===== src/rtl/tqvp_utf8_stream_decoder_pkg.sv =====
// Shared types and constants for the UTF-8 stream decoder peripheral:
// lead-byte classification, FIFO entry layout and register map.
package utf8_pkg;

    typedef enum logic [3:0] {
        ASCII, CONT, L2, L3, L3_E0, L3_ED, L4, L4_F0, L4_F4, BAD
    } lead_class_e;

    typedef enum logic {IDLE, NEED} dec_state_e;

    typedef struct packed {
        logic [20:0] cp;
        logic        err;
        logic [2:0]  len;
    } cp_entry_t;

    localparam logic [20:0] REPL_CHAR = 21'hFFFD;

    localparam logic [3:0] ADDR_STATUS = 4'd0;
    localparam logic [3:0] ADDR_HEAD   = 4'd1;
    localparam logic [3:0] ADDR_CTRL   = 4'd2;
    localparam logic [3:0] ADDR_EOS    = 4'd3;
    localparam logic [3:0] ADDR_CP0    = 4'd4;
    localparam logic [3:0] ADDR_CP1    = 4'd5;
    localparam logic [3:0] ADDR_CP2    = 4'd6;
    localparam logic [3:0] ADDR_CP3    = 4'd7;

    localparam int ST_VALID = 7;
    localparam int ST_FULL  = 6;
    localparam int ST_BUSY  = 5;
    localparam int ST_ERR   = 4;
    localparam int ST_OVF   = 3;

    // Well-formed lead bytes per the Unicode table; C0/C1 and F5-FF can never start a sequence.
    function automatic lead_class_e classify(input logic [7:0] b);
        if (b < 8'h80)       return ASCII;
        else if (b < 8'hC0)  return CONT;
        else if (b < 8'hC2)  return BAD;
        else if (b < 8'hE0)  return L2;
        else if (b == 8'hE0) return L3_E0;
        else if (b == 8'hED) return L3_ED;
        else if (b < 8'hF0)  return L3;
        else if (b == 8'hF0) return L4_F0;
        else if (b < 8'hF4)  return L4;
        else if (b == 8'hF4) return L4_F4;
        else                 return BAD;
    endfunction

endpackage


===== src/rtl/tqvp_utf8_stream_decoder_cp_fifo.sv =====
// Code-point FIFO with two ordered write ports (port 0 lands first) and one pop.
module utf8_cp_fifo #(
    parameter int DEPTH = 4,
    parameter int W     = 25
) (
    input  logic                       clk,
    input  logic                       rst_n,
    input  logic                       flush,
    input  logic                       push0,
    input  logic [W-1:0]               data0,
    input  logic                       push1,
    input  logic [W-1:0]               data1,
    input  logic                       pop,
    output logic [W-1:0]               head,
    output logic [$clog2(DEPTH):0]     count,
    output logic                       empty,
    output logic                       full
);
    localparam int AW = $clog2(DEPTH);
    localparam int CW = AW + 1;

    logic [W-1:0]  mem [DEPTH];
    logic [AW-1:0] wr_ptr;
    logic [AW-1:0] rd_ptr;
    logic          pop_ok;

    assign pop_ok = pop && !empty;
    assign empty  = (count == '0);
    assign full   = (count == CW'(DEPTH));
    assign head   = mem[rd_ptr];

    always_ff @(posedge clk) begin
        if (push0) mem[wr_ptr] <= data0;
        if (push1) mem[wr_ptr + AW'(push0)] <= data1;
    end

    always_ff @(posedge clk) begin
        if (!rst_n || flush) begin
            wr_ptr <= '0;
            rd_ptr <= '0;
            count  <= '0;
        end else begin
            wr_ptr <= wr_ptr + AW'(push0) + AW'(push1);
            if (pop_ok) rd_ptr <= rd_ptr + AW'(1);
            count  <= count + CW'(push0) + CW'(push1) - CW'(pop_ok);
        end
    end

endmodule


===== src/rtl/tqvp_utf8_stream_decoder.sv =====
// TinyQV peripheral: validating byte-stream UTF-8 decoder with maximal-subpart
// U+FFFD substitution, feeding a small code-point FIFO read back over the register bus.
module tqvp_utf8_stream_decoder
    import utf8_pkg::*;
#(
    parameter int DEPTH = 4
) (
    input  logic       clk,
    input  logic       rst_n,
    input  logic [7:0] ui_in,
    output logic [7:0] uo_out,
    input  logic [3:0] address,
    input  logic       data_write,
    input  logic [7:0] data_in,
    output logic [7:0] data_out
);
    localparam int CW = $clog2(DEPTH) + 1;

    dec_state_e  state, state_nx;
    logic [1:0]  need, need_nx;
    logic [7:0]  lo, lo_nx, hi, hi_nx;
    logic [20:0] acc, acc_nx;
    logic [2:0]  cnt, cnt_nx;
    logic        err_flag, err_nx, ovf_flag, ovf_nx, replace, replace_nx;

    logic        first_push, idle_push, reprocess, byte_ok;
    cp_entry_t   first_entry, idle_entry, d0, d1, head;
    logic        push0, push1, fifo_pop, fifo_flush, empty, full;
    logic [CW-1:0] count;
    logic [2:0]  cnt_sat;
    lead_class_e cls;
    logic        unused_ui;

    assign unused_ui = ^ui_in;
    assign uo_out    = 8'h00;

    // Two pushes per byte at most, so a byte is only taken while two slots are free.
    assign byte_ok = (int'(count) <= DEPTH - 2);
    assign push0   = first_push | idle_push;
    assign push1   = first_push & idle_push;
    assign d0      = first_push ? first_entry : idle_entry;
    assign d1      = idle_entry;
    assign cnt_sat = (int'(count) > 7) ? 3'd7 : count[2:0];

    utf8_cp_fifo #(.DEPTH(DEPTH), .W($bits(cp_entry_t))) u_fifo (
        .clk   (clk),
        .rst_n (rst_n),
        .flush (fifo_flush),
        .push0 (push0),
        .data0 (d0),
        .push1 (push1),
        .data1 (d1),
        .pop   (fifo_pop),
        .head  (head),
        .count (count),
        .empty (empty),
        .full  (full)
    );

    always_comb begin
        state_nx = state; need_nx = need; lo_nx = lo; hi_nx = hi;
        acc_nx = acc; cnt_nx = cnt;
        err_nx = err_flag; ovf_nx = ovf_flag; replace_nx = replace;
        first_push = 1'b0; first_entry = '0; idle_push = 1'b0; idle_entry = '0;
        reprocess = 1'b0; fifo_pop = 1'b0; fifo_flush = 1'b0;
        cls = classify(data_in);
        if (data_write) begin
            case (address)
                ADDR_STATUS: begin
                    if (!byte_ok) begin
                        ovf_nx = 1'b1;
                    end else if (state == IDLE) begin
                        reprocess = 1'b1;
                    end else if (data_in >= lo && data_in <= hi) begin
                        acc_nx  = {acc[14:0], data_in[5:0]};
                        cnt_nx  = cnt + 3'd1;
                        need_nx = need - 2'd1;
                        lo_nx   = 8'h80;
                        hi_nx   = 8'hBF;
                        if (need == 2'd1) begin
                            first_push  = 1'b1;
                            first_entry = {acc_nx, 1'b0, cnt_nx};
                            state_nx    = IDLE;
                        end
                    end else begin
                        // Maximal subpart: replace what was consumed, then restart on this byte.
                        err_nx      = 1'b1;
                        first_push  = replace;
                        first_entry = {REPL_CHAR, 1'b1, cnt};
                        state_nx    = IDLE;
                        need_nx     = 2'd0;
                        reprocess   = 1'b1;
                    end
                end
                ADDR_HEAD: fifo_pop = 1'b1;
                ADDR_CTRL: begin
                    replace_nx = data_in[2];
                    if (data_in[1]) begin
                        err_nx = 1'b0;
                        ovf_nx = 1'b0;
                    end
                    if (data_in[0]) begin
                        fifo_flush = 1'b1;
                        state_nx   = IDLE;
                        need_nx    = 2'd0;
                    end
                end
                ADDR_EOS: begin
                    if (state != IDLE) begin
                        err_nx   = 1'b1;
                        state_nx = IDLE;
                        need_nx  = 2'd0;
                        if (replace && full) begin
                            ovf_nx = 1'b1;
                        end else if (replace) begin
                            first_push  = 1'b1;
                            first_entry = {REPL_CHAR, 1'b1, cnt};
                        end
                    end
                end
                default: ;
            endcase
        end
        if (reprocess) begin
            case (cls)
                ASCII: begin
                    idle_push  = 1'b1;
                    idle_entry = {13'd0, data_in, 1'b0, 3'd1};
                end
                L2: begin
                    state_nx = NEED; need_nx = 2'd1; cnt_nx = 3'd1;
                    lo_nx = 8'h80; hi_nx = 8'hBF;
                    acc_nx = {16'd0, data_in[4:0]};
                end
                L3, L3_E0, L3_ED: begin
                    state_nx = NEED; need_nx = 2'd2; cnt_nx = 3'd1;
                    lo_nx = (cls == L3_E0) ? 8'hA0 : 8'h80;
                    hi_nx = (cls == L3_ED) ? 8'h9F : 8'hBF;
                    acc_nx = {17'd0, data_in[3:0]};
                end
                L4, L4_F0, L4_F4: begin
                    state_nx = NEED; need_nx = 2'd3; cnt_nx = 3'd1;
                    lo_nx = (cls == L4_F0) ? 8'h90 : 8'h80;
                    hi_nx = (cls == L4_F4) ? 8'h8F : 8'hBF;
                    acc_nx = {18'd0, data_in[2:0]};
                end
                default: begin
                    err_nx     = 1'b1;
                    idle_push  = replace;
                    idle_entry = {REPL_CHAR, 1'b1, 3'd1};
                end
            endcase
        end
    end

    always_ff @(posedge clk) begin
        if (!rst_n) begin
            state <= IDLE; need <= 2'd0; lo <= 8'h80; hi <= 8'hBF;
            acc <= '0; cnt <= '0;
            err_flag <= 1'b0; ovf_flag <= 1'b0; replace <= 1'b1;
        end else begin
            state <= state_nx; need <= need_nx; lo <= lo_nx; hi <= hi_nx;
            acc <= acc_nx; cnt <= cnt_nx;
            err_flag <= err_nx; ovf_flag <= ovf_nx; replace <= replace_nx;
        end
    end

    always_comb begin
        data_out = 8'h00;
        case (address)
            ADDR_STATUS: begin
                data_out[ST_VALID] = !empty;
                data_out[ST_FULL]  = full;
                data_out[ST_BUSY]  = (state != IDLE);
                data_out[ST_ERR]   = err_flag;
                data_out[ST_OVF]   = ovf_flag;
                data_out[2:0]      = cnt_sat;
            end
            ADDR_HEAD: if (!empty) data_out = {4'b0, head.err, head.len};
            ADDR_CTRL: data_out[2] = replace;
            ADDR_EOS:  data_out = {6'b0, need};
            ADDR_CP0:  if (!empty) data_out = head.cp[7:0];
            ADDR_CP1:  if (!empty) data_out = head.cp[15:8];
            ADDR_CP2:  if (!empty) data_out = {3'b0, head.cp[20:16]};
            default:   data_out = 8'h00;
        endcase
    end

endmodule


===== config.mk =====
export PLATFORM = ihp-sg13g2
export DESIGN_NAME = tqvp_utf8_stream_decoder
export DESIGN_NICKNAME = d
export VERILOG_FILES = /design/src/rtl/tqvp_utf8_stream_decoder_pkg.sv /design/src/rtl/tqvp_utf8_stream_decoder_cp_fifo.sv /design/src/rtl/tqvp_utf8_stream_decoder.sv
export SDC_FILE = /design/constraint.sdc
export NUM_CORES = 1
export LEC_CHECK = 0
export BUFFER_PORTS_ARGS = -buffer_cell sg13g2_buf_4
export CORE_ASPECT_RATIO = 0.6
export CORE_MARGIN = 20
export CORE_UTILIZATION = 35
export DETAILED_ROUTE_END_ITERATION = 10
export GPL_TIMING_DRIVEN = 0
export SYNTH_ARGS = -nofsm -noshare
export SYNTH_HDL_FRONTEND = slang
export SYNTH_SLANG_ARGS = --single-unit

===== constraint.sdc =====
create_clock -name clk -period 4.4 [get_ports clk]
set_input_delay 0.66 -clock clk [delete_from_list [all_inputs] [get_ports clk]]
set_output_delay 0.66 -clock clk [all_outputs]
set_load 0.05 [all_outputs]

## Word level (Yosys, flattened, before mapping)

Memory sizes are Yosys's and may differ from the RTL's. A register that Yosys moved wholly into a read port is not among the register bits.
Cells that the tools add are included.

| word-level totals | value |
|---|---|
| bits of input ports | 23 |
| register bits after elaboration | 53 |
| output and inout port bits | 16 |
| memories kept | 1 |
| bits in writable memories | 100 |

Memories:

| name | depth | width | rd ports | clocked after memory_dff | wr ports | RTL line | text |
|---|---|---|---|---|---|---|---|
| u_fifo.mem | 4 | 25 | 1 | 1 | 2 | tqvp_utf8_stream_decoder_cp_fifo.sv:22 | `logic [W-1:0] mem [DEPTH];` |

| operators by class | value |
|---|---|
| mux-type cells | 120 |
| equality and inequality tests | 23 |
| add/subtract/negate cells | 8 |
| magnitude comparators | 9 |
| reduce and logical (&&, ||, !) cells | 16 |
| bitwise logic cells | 2 |

Operators with widths:

| operator | count |
|---|---|
| 2-to-1 mux 25 bit | 6 |
| 2-to-1 mux 21 bit | 6 |
| 2-to-1 mux 8 bit | 14 |
| 2-to-1 mux 20 bit | 4 |
| case mux 21 bit (3 select lines) | 1 |
| case mux 25 bit (2 select lines) | 1 |
| < comparator 8 bit (second input constant) | 6 |
| case mux 8 bit (3 select lines) | 2 |
| 2-to-1 mux 1 bit | 44 |
| 2-to-1 mux 4 bit | 10 |
| case mux 20 bit (2 select lines) | 1 |
| == test 8 bit (second input constant) | 4 |
| == test 4 x 3 -> 1 bit (second input constant) | 7 |
| case mux 5 bit (5 select lines) | 1 |
| 2-to-1 mux 3 bit | 7 |
| 2-to-1 mux 2 bit | 9 |
| 2-to-1 mux 6 bit | 3 |
| == test 4 x 2 -> 1 bit (second input constant) | 4 |
| case mux 2 bit (3 select lines) | 2 |
| case mux 2 bit (6 select lines) | 1 |
| 2-to-1 mux 5 bit | 2 |
| case mux 1 bit (3 select lines) | 3 |
| >= comparator 8 bit | 1 |
| less-or-equal comparator 8 bit | 1 |
| 27 further kinds | 38 |

## Depth between registers and ports, before layout

Gate-level depths: netlist of the first run.

| logic depth | value |
|---|---|
| depth after elaboration | 19 |
| gate-level depth with buffers | 15 |
| gate-level depth less buffers | 10 |

## Cells and area by module

From an unflattened synthesis of the first run, not the netlist that was laid out.

| second synthesis, totals | value |
|---|---|
| cells, all modules | 1072 |
| area, all modules | 17062.0 µm² |

By module, submodules not included:

| module | cells each | area each (µm²) | times used |
|---|---|---|---|
| utf8_cp_fifo | 644 | 11194.7 | 1 |
| tqvp_utf8_stream_decoder | 428 | 5867.3 | 1 |

## Least setup slack after synthesis of the first run

OpenSTA, ideal clock, no wires.

| timing | value |
|---|---|
| path type | in2reg |
| from | in data_in[3] |
| to | mem u_fifo.mem[1][0] |
| slack | 2.025 ns |
| data required time | 4.281 ns |
| data arrival time | 2.256 ns |
| cell stages on the path | 14 |
| path through | buf_16 > inv_8 > a221oi_1 > a221oi_1 > a221oi_1 > and4_1 > buf_8 > a21oi_2 > o21ai_1 > buf_8 > nor2b_2 > buf_8 > mux2_1 > or2_1 |

RTL lines:

| what | RTL line | text |
|---|---|---|
| start, declared | tqvp_utf8_stream_decoder.sv:14 | `input logic [7:0] data_in,` |
| end, declared | tqvp_utf8_stream_decoder_cp_fifo.sv:22 |  |

==> results.tsv, run 1 <==
stage	metric	value	unit
synthesis	synth_cell_types	40	
final_layout	final_cell_mix	187 x nand2_1, 149 x dfrbpq_1, 149 x tiehi	
job	drv_cap	0	
critical_path	worstRegToRegCells	19	
final_layout	synthToLayoutAreaGrowth	25.09	%
place	dp_slack	0.6052	ns
timing	drv_fanout	1	
floorplan	start_util	0.3595	
grt	grt_pass1_vias	8205	
power	p_int	3.488	mW
timing	fin_skew	0.02095	ns
critical_path	end_kind	register	
place	place.gp.congestion	0.4939	
place	port_buffers	14	
critical_path	rrSetupSlack	1.21	ns
final_layout	final_common_cell	nand2_1	
power	powerDensity	205.1	mW/mm²
place	dpl.hpwl	32.10	mm
detailed_routing	drtIter0Drc	370	
grt	grt_max_degree	17	
floorplan	core-area	0.04510	mm²
clocking	cts_resized	0	
clocking	clkTransAtPathRegs	0.02	ns
detailed_routing	drt-metal2-wl	17.19	mm
clocking	ctsLongestPathBuffers	3	
clocking	cts_tree	done	
timing	tns	0	ns
detailed_routing	firstDrtPassIters	4	
synthesis	ys_seq_area_frac	0.4503	
synthesis	ys_ff_latch	149	
power	power_frac_comb	0.028	
final_layout	nFillCells	2670	
timing	slew_violations	0	
timing	setup_viol	0	
floorplan	tapCellCount	0	
grt	track_usage	0.08239	
grt	grt_pass1_wl	60.62	mm
detailed_routing	drc	0	
clocking	holdBufCountCts	0	
floorplan	die_w	317.8	µm
timing	timing.fmax	283.4	MHz
run_status	violations	fanout limit	
place	dp_cells	1226	
critical_path	arrival	3.70	ns
timing	rsz0062_at_grt	no	
clocking	h-tree-depth	5	
detailed_routing	dr.max_layer_used	Metal5	
power	p_leak	1689	nW
synthesis	syn_area	0.01621	mm²
synthesis	ys.flop_type	dfrbpq_1	
synthesis	syn_inst	994	
final_layout	num-nets-final	1300	
power	switchingPower	0.6709	mW
clocking	cts_buffers	49	
detailed_routing	antenna_left	0	
detailed_routing	metal3_length	22.41	mm
grt	antenna_found_initial	0	
timing	setup_slack	0.8715	ns
timing	max_slew_margin	0.7786	
final_layout	layout.cells.non_filler	1286	
synthesis	yosysWarnings	1	
min_path	min_path_cells	1	
detailed_routing	dr_wl_metal4	1.252	mm
run_status	outcome	finished with violations	
clocking	insertion_delay	0.30	ns
clocking	post-cts-setup-buffers	0	
power	clkPwrFrac	0.532	
synthesis	avgSynthCellArea	16.31	µm²
power	power.total	4.160	mW
detailed_routing	vias_per_cell	6.070	
detailed_routing	routed_wirelength	40.91	mm
critical_path	worstSetupPathType	primary input to register	
power	seq_power_share	0.441	
floorplan	io_pins	39	
final_layout	drive_gt1_frac	0.1159	
final_layout	diodes	0	
critical_path	worstPathRequired	4.57	ns
timing	post-route-period-util	0.8019	
detailed_routing	wire_per_inst	31.81	µm
timing	period_minus_slack	3.528	ns
clocking	clock_sinks	149	
power	p_sw_frac	0.1613	
critical_path	worstPathMaxFanout	8	
timing	tightest_slew	0.5551	ns
timing	hold_viol	0	
power	ir_worst_vdd	4285	µV
floorplan	die_h	206.7	µm
floorplan	die_area	0.06570	mm²
grt	grt_overflow	0	
floorplan	row_count	43	
clocking	root_buffer	buf_16	
critical_path	startpoint_type	primary input	
min_path	min_path_type	register to register	
detailed_routing	via_count	7806	
[final timing paths]
kind | startpoint | endpoint
worst max-delay path | data_in[2] | u_fifo.mem[1][11]
worst min-delay path | lo[0] | lo[0]
worst max register to register | u_fifo.count[0] | u_fifo.mem[1][11]
worst min register to register | lo[0] | lo[0]
[synth_stat cells (11+ instances only)]
library cell,number,area [µm²]
buf_4,12,174.2
nand2_2,16,174.2
xnor2_1,11,159.7
nand2_1,187,1357
buf_8,17,401.0
nor3_1,21,190.5
o21ai_1,36,326.6
nand3_1,67,607.8
buf_1,36,261.3
mux4_1,25,952.6
a22oi_1,49,531.6
a21oi_1,55,499.0
inv_1,23,125.2
nor2_1,62,450.0
buf_2,23,208.7
dfrbpq_1,149,7299
nand2b_1,58,526.2
and2_1,19,172.4
nor2b_1,22,199.6
or2_1,18,163.3
mux2_1,26,471.7
[registers in the layout (all words and copies together) (netlist names), named ones only]
name	flops
acc	15
cnt	3
err_flag	1
hi	8
lo	8
need	2
ovf_flag	1
replace	1
state	1
u_fifo.count	3
u_fifo.mem	100
u_fifo.rd_ptr	2
u_fifo.wr_ptr	2
[power groups by stage]
stage | clock, mW | sequential, mW | combinational, mW
6_report | 2.21 | 1.83 | 0.115
5_1_grt | 2.29 | 1.83 | 0.125
4_1_cts | 2.22 | 1.83 | 0.110
3_5_place_dp | 0 | 1.85 | 0.110
3_3_place_gp | 0 | 1.85 | 0.103
2_1_floorplan | 0 | 1.85 | 0.0788
[critical path, cell delays in order]
cell	delay [ns]
buf_4	0.08
buf_8	0.07
buf_1	0.21
nand2b_1	0.11
o21ai_1	0.05
a221oi_1	0.08
a221oi_1	0.34
nand3_1	0.15
buf_4	0.11
buf_1	0.16
a221oi_1	0.33
o21ai_1	0.21
nand3_1	0.12
buf_8	0.10
buf_1	0.27
buf_16	0.16
buf_1	0.29
nand2_2	0.11
nand3_1	0.06
[cell type report]
cell class,instances,area [µm²],area share
clock inverters,11,59.88,0.002952
flip-flops and latches,149,7299,0.3599
clock buffers,49,2223,0.1096
repair buffers,77,660.4,0.03257
inverters,25,161.5,0.007963
tie cells,157,1139,0.05619
multi-input cells,726,7510,0.3703
plain buffers,92,1227,0.06048
[metrics by stage]
stage	hold WS, ns	util	cell area [µm²]
floorplan	0.2523	-	17340
global placement	0.2630	0.3890	17540
detailed placement	0.2710	0.3991	18000
CTS	0.2770	0.4497	20280
global route	0.2868	0.4497	20280
finish	0.2810	0.4497	20280
[layer usage]
metal   vias to the layer above  track usage
Metal5                        -            0
Metal4                        8     0.001194
Metal3                      219       0.1648
Metal2                     3633       0.1621
Metal1                     3946            -
[logic make-up after synthesis]
logic type      share of synthesized area
buf+inv                           0.08563
flops                              0.4503
compound gates                     0.1023
xor+xnor                          0.01254
simple gates                       0.2605
other cells                     0.0008955
mux                               0.08787
Note: power is estimated with default switching activity, not from simulation.
==> inputs of run 2 (changes only) <==
--- a/config.mk
+++ b/config.mk
@@ -5,6 +5,7 @@
 export SDC_FILE = /design/constraint.sdc
 export NUM_CORES = 1
 export LEC_CHECK = 0
+export ABC_AREA = 1
 export BUFFER_PORTS_ARGS = -buffer_cell sg13g2_buf_4
 export CORE_ASPECT_RATIO = 0.6
 export CORE_MARGIN = 20
==> constraint.sdc (replaced) <==
create_clock -name clk -period 3.1 [get_ports clk]
set_input_delay 0.465 -clock clk [delete_from_list [all_inputs] [get_ports clk]]
set_output_delay 0.465 -clock clk [all_outputs]
set_load 0.05 [all_outputs]
==> run 2 against run 1 <==
  * The flow still finishes with violations (fanout limit)
  * Sequential cell count unchanged
  * Register-to-register slack got worse by 0.99 ns
  * Via count increased by 12%
  * Clock-buffer cell count unchanged
  * Cell count increased by 17%
  * Global-route usage increased by 1.0 points
  * Non-clock buffer count decreased by 7
  * Power increased by 44%
  * Core utilization increased by 0.37 points
  * Cell area increased by 1.3%
  * Sequential share of layout area decreased by 0.48 points
  * Setup slack got worse by 0.72 ns
  * Critical endpoint is now u_fifo.mem[1][7]
  * Largest power group unchanged
==> results.tsv, run 2 <==
stage	metric	value	unit
floorplan	io_pins	39	
floorplan	core-area	0.04533	mm²
detailed_routing	via_count	8755	
synthesis	ys_ff_latch	149	
timing	period_minus_slack	2.944	ns
critical_path	cp_slowest_cell	buf_2	
clocking	cts_tree	done	
final_layout	nFillCells	2760	
synthesis	ys_seq_area_frac	0.4459	
critical_path	worstRegToRegCells	31	
floorplan	row_count	43	
power	ir_worst_vdd	8950	µV
final_layout	layout.cells.non_filler	1501	
synthesis	synth_cell_types	36	
clocking	insertion_delay	0.30	ns
timing	post-route-period-util	0.9497	
timing	rsz0062_at_grt	no	
synthesis	netlist_top_cells_area	dfrbpq_1 45%, nand2_1 10%, a21oi_1 7.6%	
final_layout	synthToLayoutAreaGrowth	25.55	%
critical_path	r2r-start	lo[3]	
detailed_routing	vias_per_cell	5.833	
run_status	violations	fanout limit	
detailed_routing	antenna_left	0	
grt	grt_max_degree	17	
critical_path	worstPathMaxFanout	8	
critical_path	critPathMaxStageDelay	0.18	ns
grt	grt_overflow	0	
synthesis	syn_inst	1205	
detailed_routing	wire_per_inst	30.73	µm
final_layout	reg_top3	u_fifo.mem x100, acc x15	
critical_path	worstReg2RegEnd	u_fifo.mem[1][7]	
grt	grt_pass1_wl	67.20	mm
place	place.gp.congestion	0.5131	
floorplan	tapCellCount	0	
critical_path	rrSetupSlack	0.22	ns
final_layout	top_register	u_fifo.mem	
final_layout	drive_gt1_frac	0.1306	
min_path	hp-start	lo[0]	
timing	max_slew_margin	0.8130	
critical_path	worstPathRequired	3.26	ns
final_layout	seq_area	0.007299	mm²
synthesis	yosysMostFrequentCell	nand2_1	
place	dpl.hpwl	37.23	mm
critical_path	end_kind	register	
clocking	root_buffer	buf_16	
floorplan	start_util	0.3611	
power	p_leak	1670	nW
timing	fin_skew	0.01271	ns
timing	whs	0.2757	ns
place	port_buffers	14	
floorplan	die_h	207.5	µm
detailed_routing	dr_wl_metal4	1.561	mm
min_path	min_to	lo[0]	
grt	antenna_found_initial	0	
detailed_routing	drc	0	
job	drv_cap	0	
detailed_routing	drtIter0Drc	446	
synthesis	syn_area	0.01637	mm²
final_layout	final_common_cell	nand2_1	
final_layout	diodes	0	
detailed_routing	drt-metal2-wl	17.36	mm
final_layout	num-nets-final	1515	
detailed_routing	metal3_length	25.47	mm
floorplan	die_w	319.2	µm
clocking	cts_buffers	49	
run_status	outcome	finished with violations	
floorplan	die_area	0.06624	mm²
place	dp_cells	1436	
timing	drv_fanout	1	
timing	tightest_slew	0.4690	ns
synthesis	yosys-top-cells-count	233 x nand2_1, 149 x dfrbpq_1, 137 x a21oi_1	
critical_path	arrival	3.11	ns
critical_path	worstSetupPathType	primary input to register	
detailed_routing	routed_wirelength	46.12	mm
power	powerDensity	291.8	mW/mm²
grt	track_usage	0.09252	
final_layout	multi_input_area	0.007230	mm²
synthesis	avgSynthCellArea	13.58	µm²
final_layout	largest_reg_flops	100	
detailed_routing	firstDrtPassIters	4	
min_path	min_path_cells	2	
critical_path	startpoint_type	primary input	
clocking	holdBufCountCts	0	
clocking	ctsLongestPathBuffers	3	
final_layout	final_cell_mix	233 x nand2_1, 149 x dfrbpq_1, 149 x tiehi	
timing	setup_viol	0	
synthesis	synth_top_area_share	0.4459	
clocking	clock_sinks	149	
clocking	clkTransAtPathRegs	0.02	ns
timing	timing.fmax	339.7	MHz
critical_path	cpMostUsedCell	nand2_1	
min_path	min_path_type	register to register	
synthesis	ys.flop_type	dfrbpq_1	
clocking	h-tree-depth	5	
synthesis	yosysWarnings	1	
timing	slew_violations	0	
timing	hold_viol	0	
grt	grt_pass1_vias	9013	
synthesis	synth_largest_area_cell	dfrbpq_1	
power	power.total	5.996	mW
run 2: cell types whose count changed after synthesis, moves of 21 or more:
cell	previous run	this run
nand2b_1	58	29
mux2_1	26	0
mux4_1	25	0
nand3_1	67	96
a22oi_1	49	13
a21oi_1	55	137
inv_1	23	124
nand2_1	187	233
nor2_1	62	83
o21ai_1	36	125
run 2: repair_timing:
item / 4_1_cts / 5_1_grt
resized for setup: 15 / 10
setup buffers: 2 / 3
pin swaps: 1 / 1
setup endpoints to repair: 71 / 40
run 2: how the worst max path moves through the flow:
stage,startpoint,endpoint,slack [ns]
2_1_floorplan,data_in[5],u_fifo.mem[0][2],0.94
3_3_place_gp,data_in[4],u_fifo.mem[3][12],0.48
3_5_place_dp,address[3],u_fifo.mem[0][18],-0.79
4_1_cts,data_in[4],u_fifo.mem[2][2],0.03
5_1_grt,data_in[4],u_fifo.mem[0][2],0.002
6_report,data_in[4],u_fifo.mem[1][7],0.16
run 2: power by group:
group / switching [mW] / internal, mW
clock: 0.845 / 2.30
combinational: 0.140 / 0.0657
sequential: 0.0134 / 2.63
run 2: worst max-delay path: cells and delay by family:
family / cells / cell delay (ns)
buffers and inverters: 14 / 1.42
AND/OR/NAND/NOR: 14 / 0.92
AO/OA/AOI/OAI: 3 / 0.29
run 2: cells by family (layout without fill, tap and decap cells):
kind of cell	count (synthesis)	in the layout	share of synthesized area
AO/OA/AOI/OAI	282	282	0.1597
other	2	157	0.0008867
buffers and inverters	220	361	0.1117
XOR/XNOR	6	6	0.005320
AND/OR/NAND/NOR	546	546	0.2764
flip-flops	149	149	0.4459
run 2: layout make-up:
| type | count | share of cell area |
|---|---|---|
| plain buffers | 81 | 0.04856 |
| flip-flops and latches | 149 | 0.3552 |
| clock buffers | 49 | 0.1081 |
| multi-input cells | 834 | 0.3518 |
| repair buffers | 81 | 0.03752 |
| inverters | 139 | 0.04043 |
| clock inverters | 11 | 0.002913 |
| tie cells | 157 | 0.05544 |
run 2: layer usage:
metal | vias to the layer above | share of wire | track usage
Metal3 | 295 | 0.55 | 0.1862
Metal2 | 3974 | 0.38 | 0.1636
Metal4 | 48 | 0.034 | 0.002647
Metal5 | - | 0.037 | 0.01228
Metal1 | 4438 | - | -
run 2: per-stage QoR:
step	TNS [ns]	worst slack, ns	area (µm²)	util
after floorplan	0	0.9420	17490	-
after global routing	0	0.002046	20550	0.4534
after CTS	0	0.02622	20470	0.4517
after global placement	0	0.4797	17700	0.3904
final	0	0.1558	20550	0.4534
after detailed placement	-40.97	-0.7884	18150	0.4004
==> inputs of run 3 (changes only) <==
--- a/config.mk
+++ b/config.mk
@@ -12,6 +12,7 @@
 export CORE_UTILIZATION = 35
 export DETAILED_ROUTE_END_ITERATION = 10
 export GPL_TIMING_DRIVEN = 0
+export MAX_ROUTING_LAYER = Metal4
 export SYNTH_ARGS = -nofsm -noshare
 export SYNTH_HDL_FRONTEND = slang
 export SYNTH_SLANG_ARGS = --single-unit
==> run 3 against run 2 <==
  * The run still ends with fanout limit unresolved
  * Power rose by 0.14%
  * Sequential cell count stayed put
  * Wire length up 0.47%
  * Critical endpoint is now u_fifo.mem[3][14]
  * Largest power group unchanged
  * Highest routed layer is now Metal4
==> results.tsv, run 3 (synthesis results as in run 2) <==
stage	metric	value	unit
final_layout	final_common_cell	nand2_1	
power	p_int	4.996	mW
timing	post-route-period-util	0.9628	
job	drv_cap	0	
clocking	clock_sinks	149	
detailed_routing	antenna_left	0	
final_layout	diodes	0	
timing	drv_fanout	1	
final_layout	num-nets-final	1518	
detailed_routing	vias_per_cell	5.789	
detailed_routing	drt-metal2-wl	17.73	mm
place	place.gp.congestion	0.6381	
power	switchingPower	1.007	mW
run_status	violations	fanout limit	
run_status	outcome	finished with violations	
power	p_sw_frac	0.1677	
floorplan	row_count	43	
clocking	clkTransAtPathRegs	0.02	ns
critical_path	worstSetupPathType	primary input to register	
detailed_routing	drtIter0Drc	438	
detailed_routing	dr_wl_metal4	1.420	mm
grt	grt_pass1_wl	67.76	mm
min_path	min_path_type	register to register	
final_layout	reg_top3	u_fifo.mem x100, acc x15	
timing	fin_skew	0.009773	ns
clocking	cts_buffers	49	
final_layout	nFillCells	2763	
critical_path	critPathMaxStageDelay	0.24	ns
clocking	ctsLongestPathBuffers	3	
clocking	cts_tree	done	
clocking	holdBufCountCts	0	
critical_path	worstPathRequired	3.25	ns
final_layout	synthToLayoutAreaGrowth	25.58	%
place	dp_cells	1436	
grt	grt_max_degree	17	
place	dpl.hpwl	37.23	mm
detailed_routing	wire_per_inst	30.81	µm
final_layout	top_register	u_fifo.mem	
timing	rsz0062_at_grt	no	
floorplan	die_area	0.06624	mm²
clocking	insertion_delay	0.29	ns
timing	hold_viol	0	
detailed_routing	dr.max_layer_used	Metal4	
power	power.total	6.005	mW
power	powerDensity	292.1	mW/mm²
final_layout	layout.cells.non_filler	1504	
critical_path	arrival	3.14	ns
power	p_leak	1669	nW
detailed_routing	metal3_length	27.19	mm
detailed_routing	drc	0	
power	seq_power_share	0.441	
grt	grt_pass1_vias	9045	
timing	timing.fmax	335.1	MHz
detailed_routing	via_count	8706	
grt	track_usage	0.1289	
critical_path	worstPathMaxFanout	8	
detailed_routing	firstDrtPassIters	5	
grt	grt_overflow	0	
floorplan	core-area	0.04533	mm²
critical_path	cpMostUsedCell	buf_2	
place	port_buffers	14	
critical_path	end_kind	register	
power	power_frac_comb	0.035	
detailed_routing	routed_wirelength	46.34	mm
floorplan	start_util	0.3611	
timing	max_slew_margin	0.7983	
critical_path	startpoint_type	primary input	
grt	antenna_found_initial	0	
timing	slew_violations	0	
timing	setup_viol	0	
power	ir_worst_vdd	8982	µV
final_layout	drive_gt1_frac	0.1297	
floorplan	io_pins	39	
floorplan	die_h	207.5	µm
clocking	root_buffer	buf_16	
final_layout	largest_reg_flops	100	
floorplan	tapCellCount	0	
floorplan	die_w	319.2	µm
final_layout	final_cell_mix	233 x nand2_1, 149 x dfrbpq_1, 149 x tiehi	
timing	tightest_slew	0.5058	ns
clocking	h-tree-depth	5	
critical_path	cp_slowest_cell	nor2_2	
timing	period_minus_slack	2.985	ns
power	clkPwrFrac	0.524	
## run 3: changes by cell type in the layout (fill, tap and decap cells not counted)
| cell | before | now |
|---|---|---|
| buf_1 | 88 | 92 |
| buf_8 | 23 | 22 |
## run 3: cell type report
class	instances	area, µm²	area share
buffer	81	997.9	0.04854
clock buffer	49	2223	0.1081
clock inverter	11	59.88	0.002913
inverter	139	831.0	0.04042
multi-input combinational	834	7230	0.3517
sequential	149	7299	0.3551
tie	157	1139	0.05543
timing repair buffer	84	776.6	0.03778
## run 3: worst max-delay path: cells and delay by family
family,cells,cell delay [ns]
and+or+nand+nor,13,1.05
AOI/OAI and AO/OA,3,0.32
buffers and inverters,11,1.30
## run 3: layer usage
metal	GRT usage	vias to the layer above
Metal1	-	4449
Metal2	0.1682	3999
Metal3	0.1976	258
Metal4	0	0
Metal5	-	-
## run 3: path summary, 6_finish.rpt
check / depth (start not counted) / endpoint / startpoint / slack [ns]
max: 27 / u_fifo.mem[3][14] / data_in[4] / 0.12
min: 2 / lo[0] / lo[0] / 0.28
max reg2reg: 19 / u_fifo.mem[3][14] / u_fifo.count[2] / 0.17
min reg2reg: 2 / lo[0] / lo[0] / 0.28
## run 3: timing repair
| item | in CTS | in global routing |
|---|---|---|
| pin swaps | 1 | 1 |
| setup buffers | 2 | 6 |
| resized for setup | 15 | 10 |
| endpoints found under the setup margin | 71 | 48 |
## run 3: through the flow
step | utilization | instance area, µm² | setup WS [ns] | setup TNS (ns) | hold slack (ns)
after global placement | 0.3904 | 17700 | 0.4797 | 0 | 0.2734
after detailed placement | 0.4004 | 18150 | -0.7884 | -40.97 | 0.2759
after global routing | 0.4535 | 20560 | 0.007031 | 0 | 0.2972
after CTS | 0.4517 | 20470 | 0.02622 | 0 | 0.2818
after floorplan | - | 17490 | 0.9420 | 0 | 0.2588
final | 0.4535 | 20560 | 0.1154 | 0 | 0.2772
## run 3: power by group through the flow
stage	Clock (mW)	Sequential, mW	Combinational, mW
2_1_floorplan	0	2.66	0.140
5_1_grt	3.24	2.65	0.230
3_3_place_gp	0	2.66	0.192
6_report	3.15	2.65	0.210
3_5_place_dp	0	2.66	0.199
4_1_cts	3.15	2.65	0.201
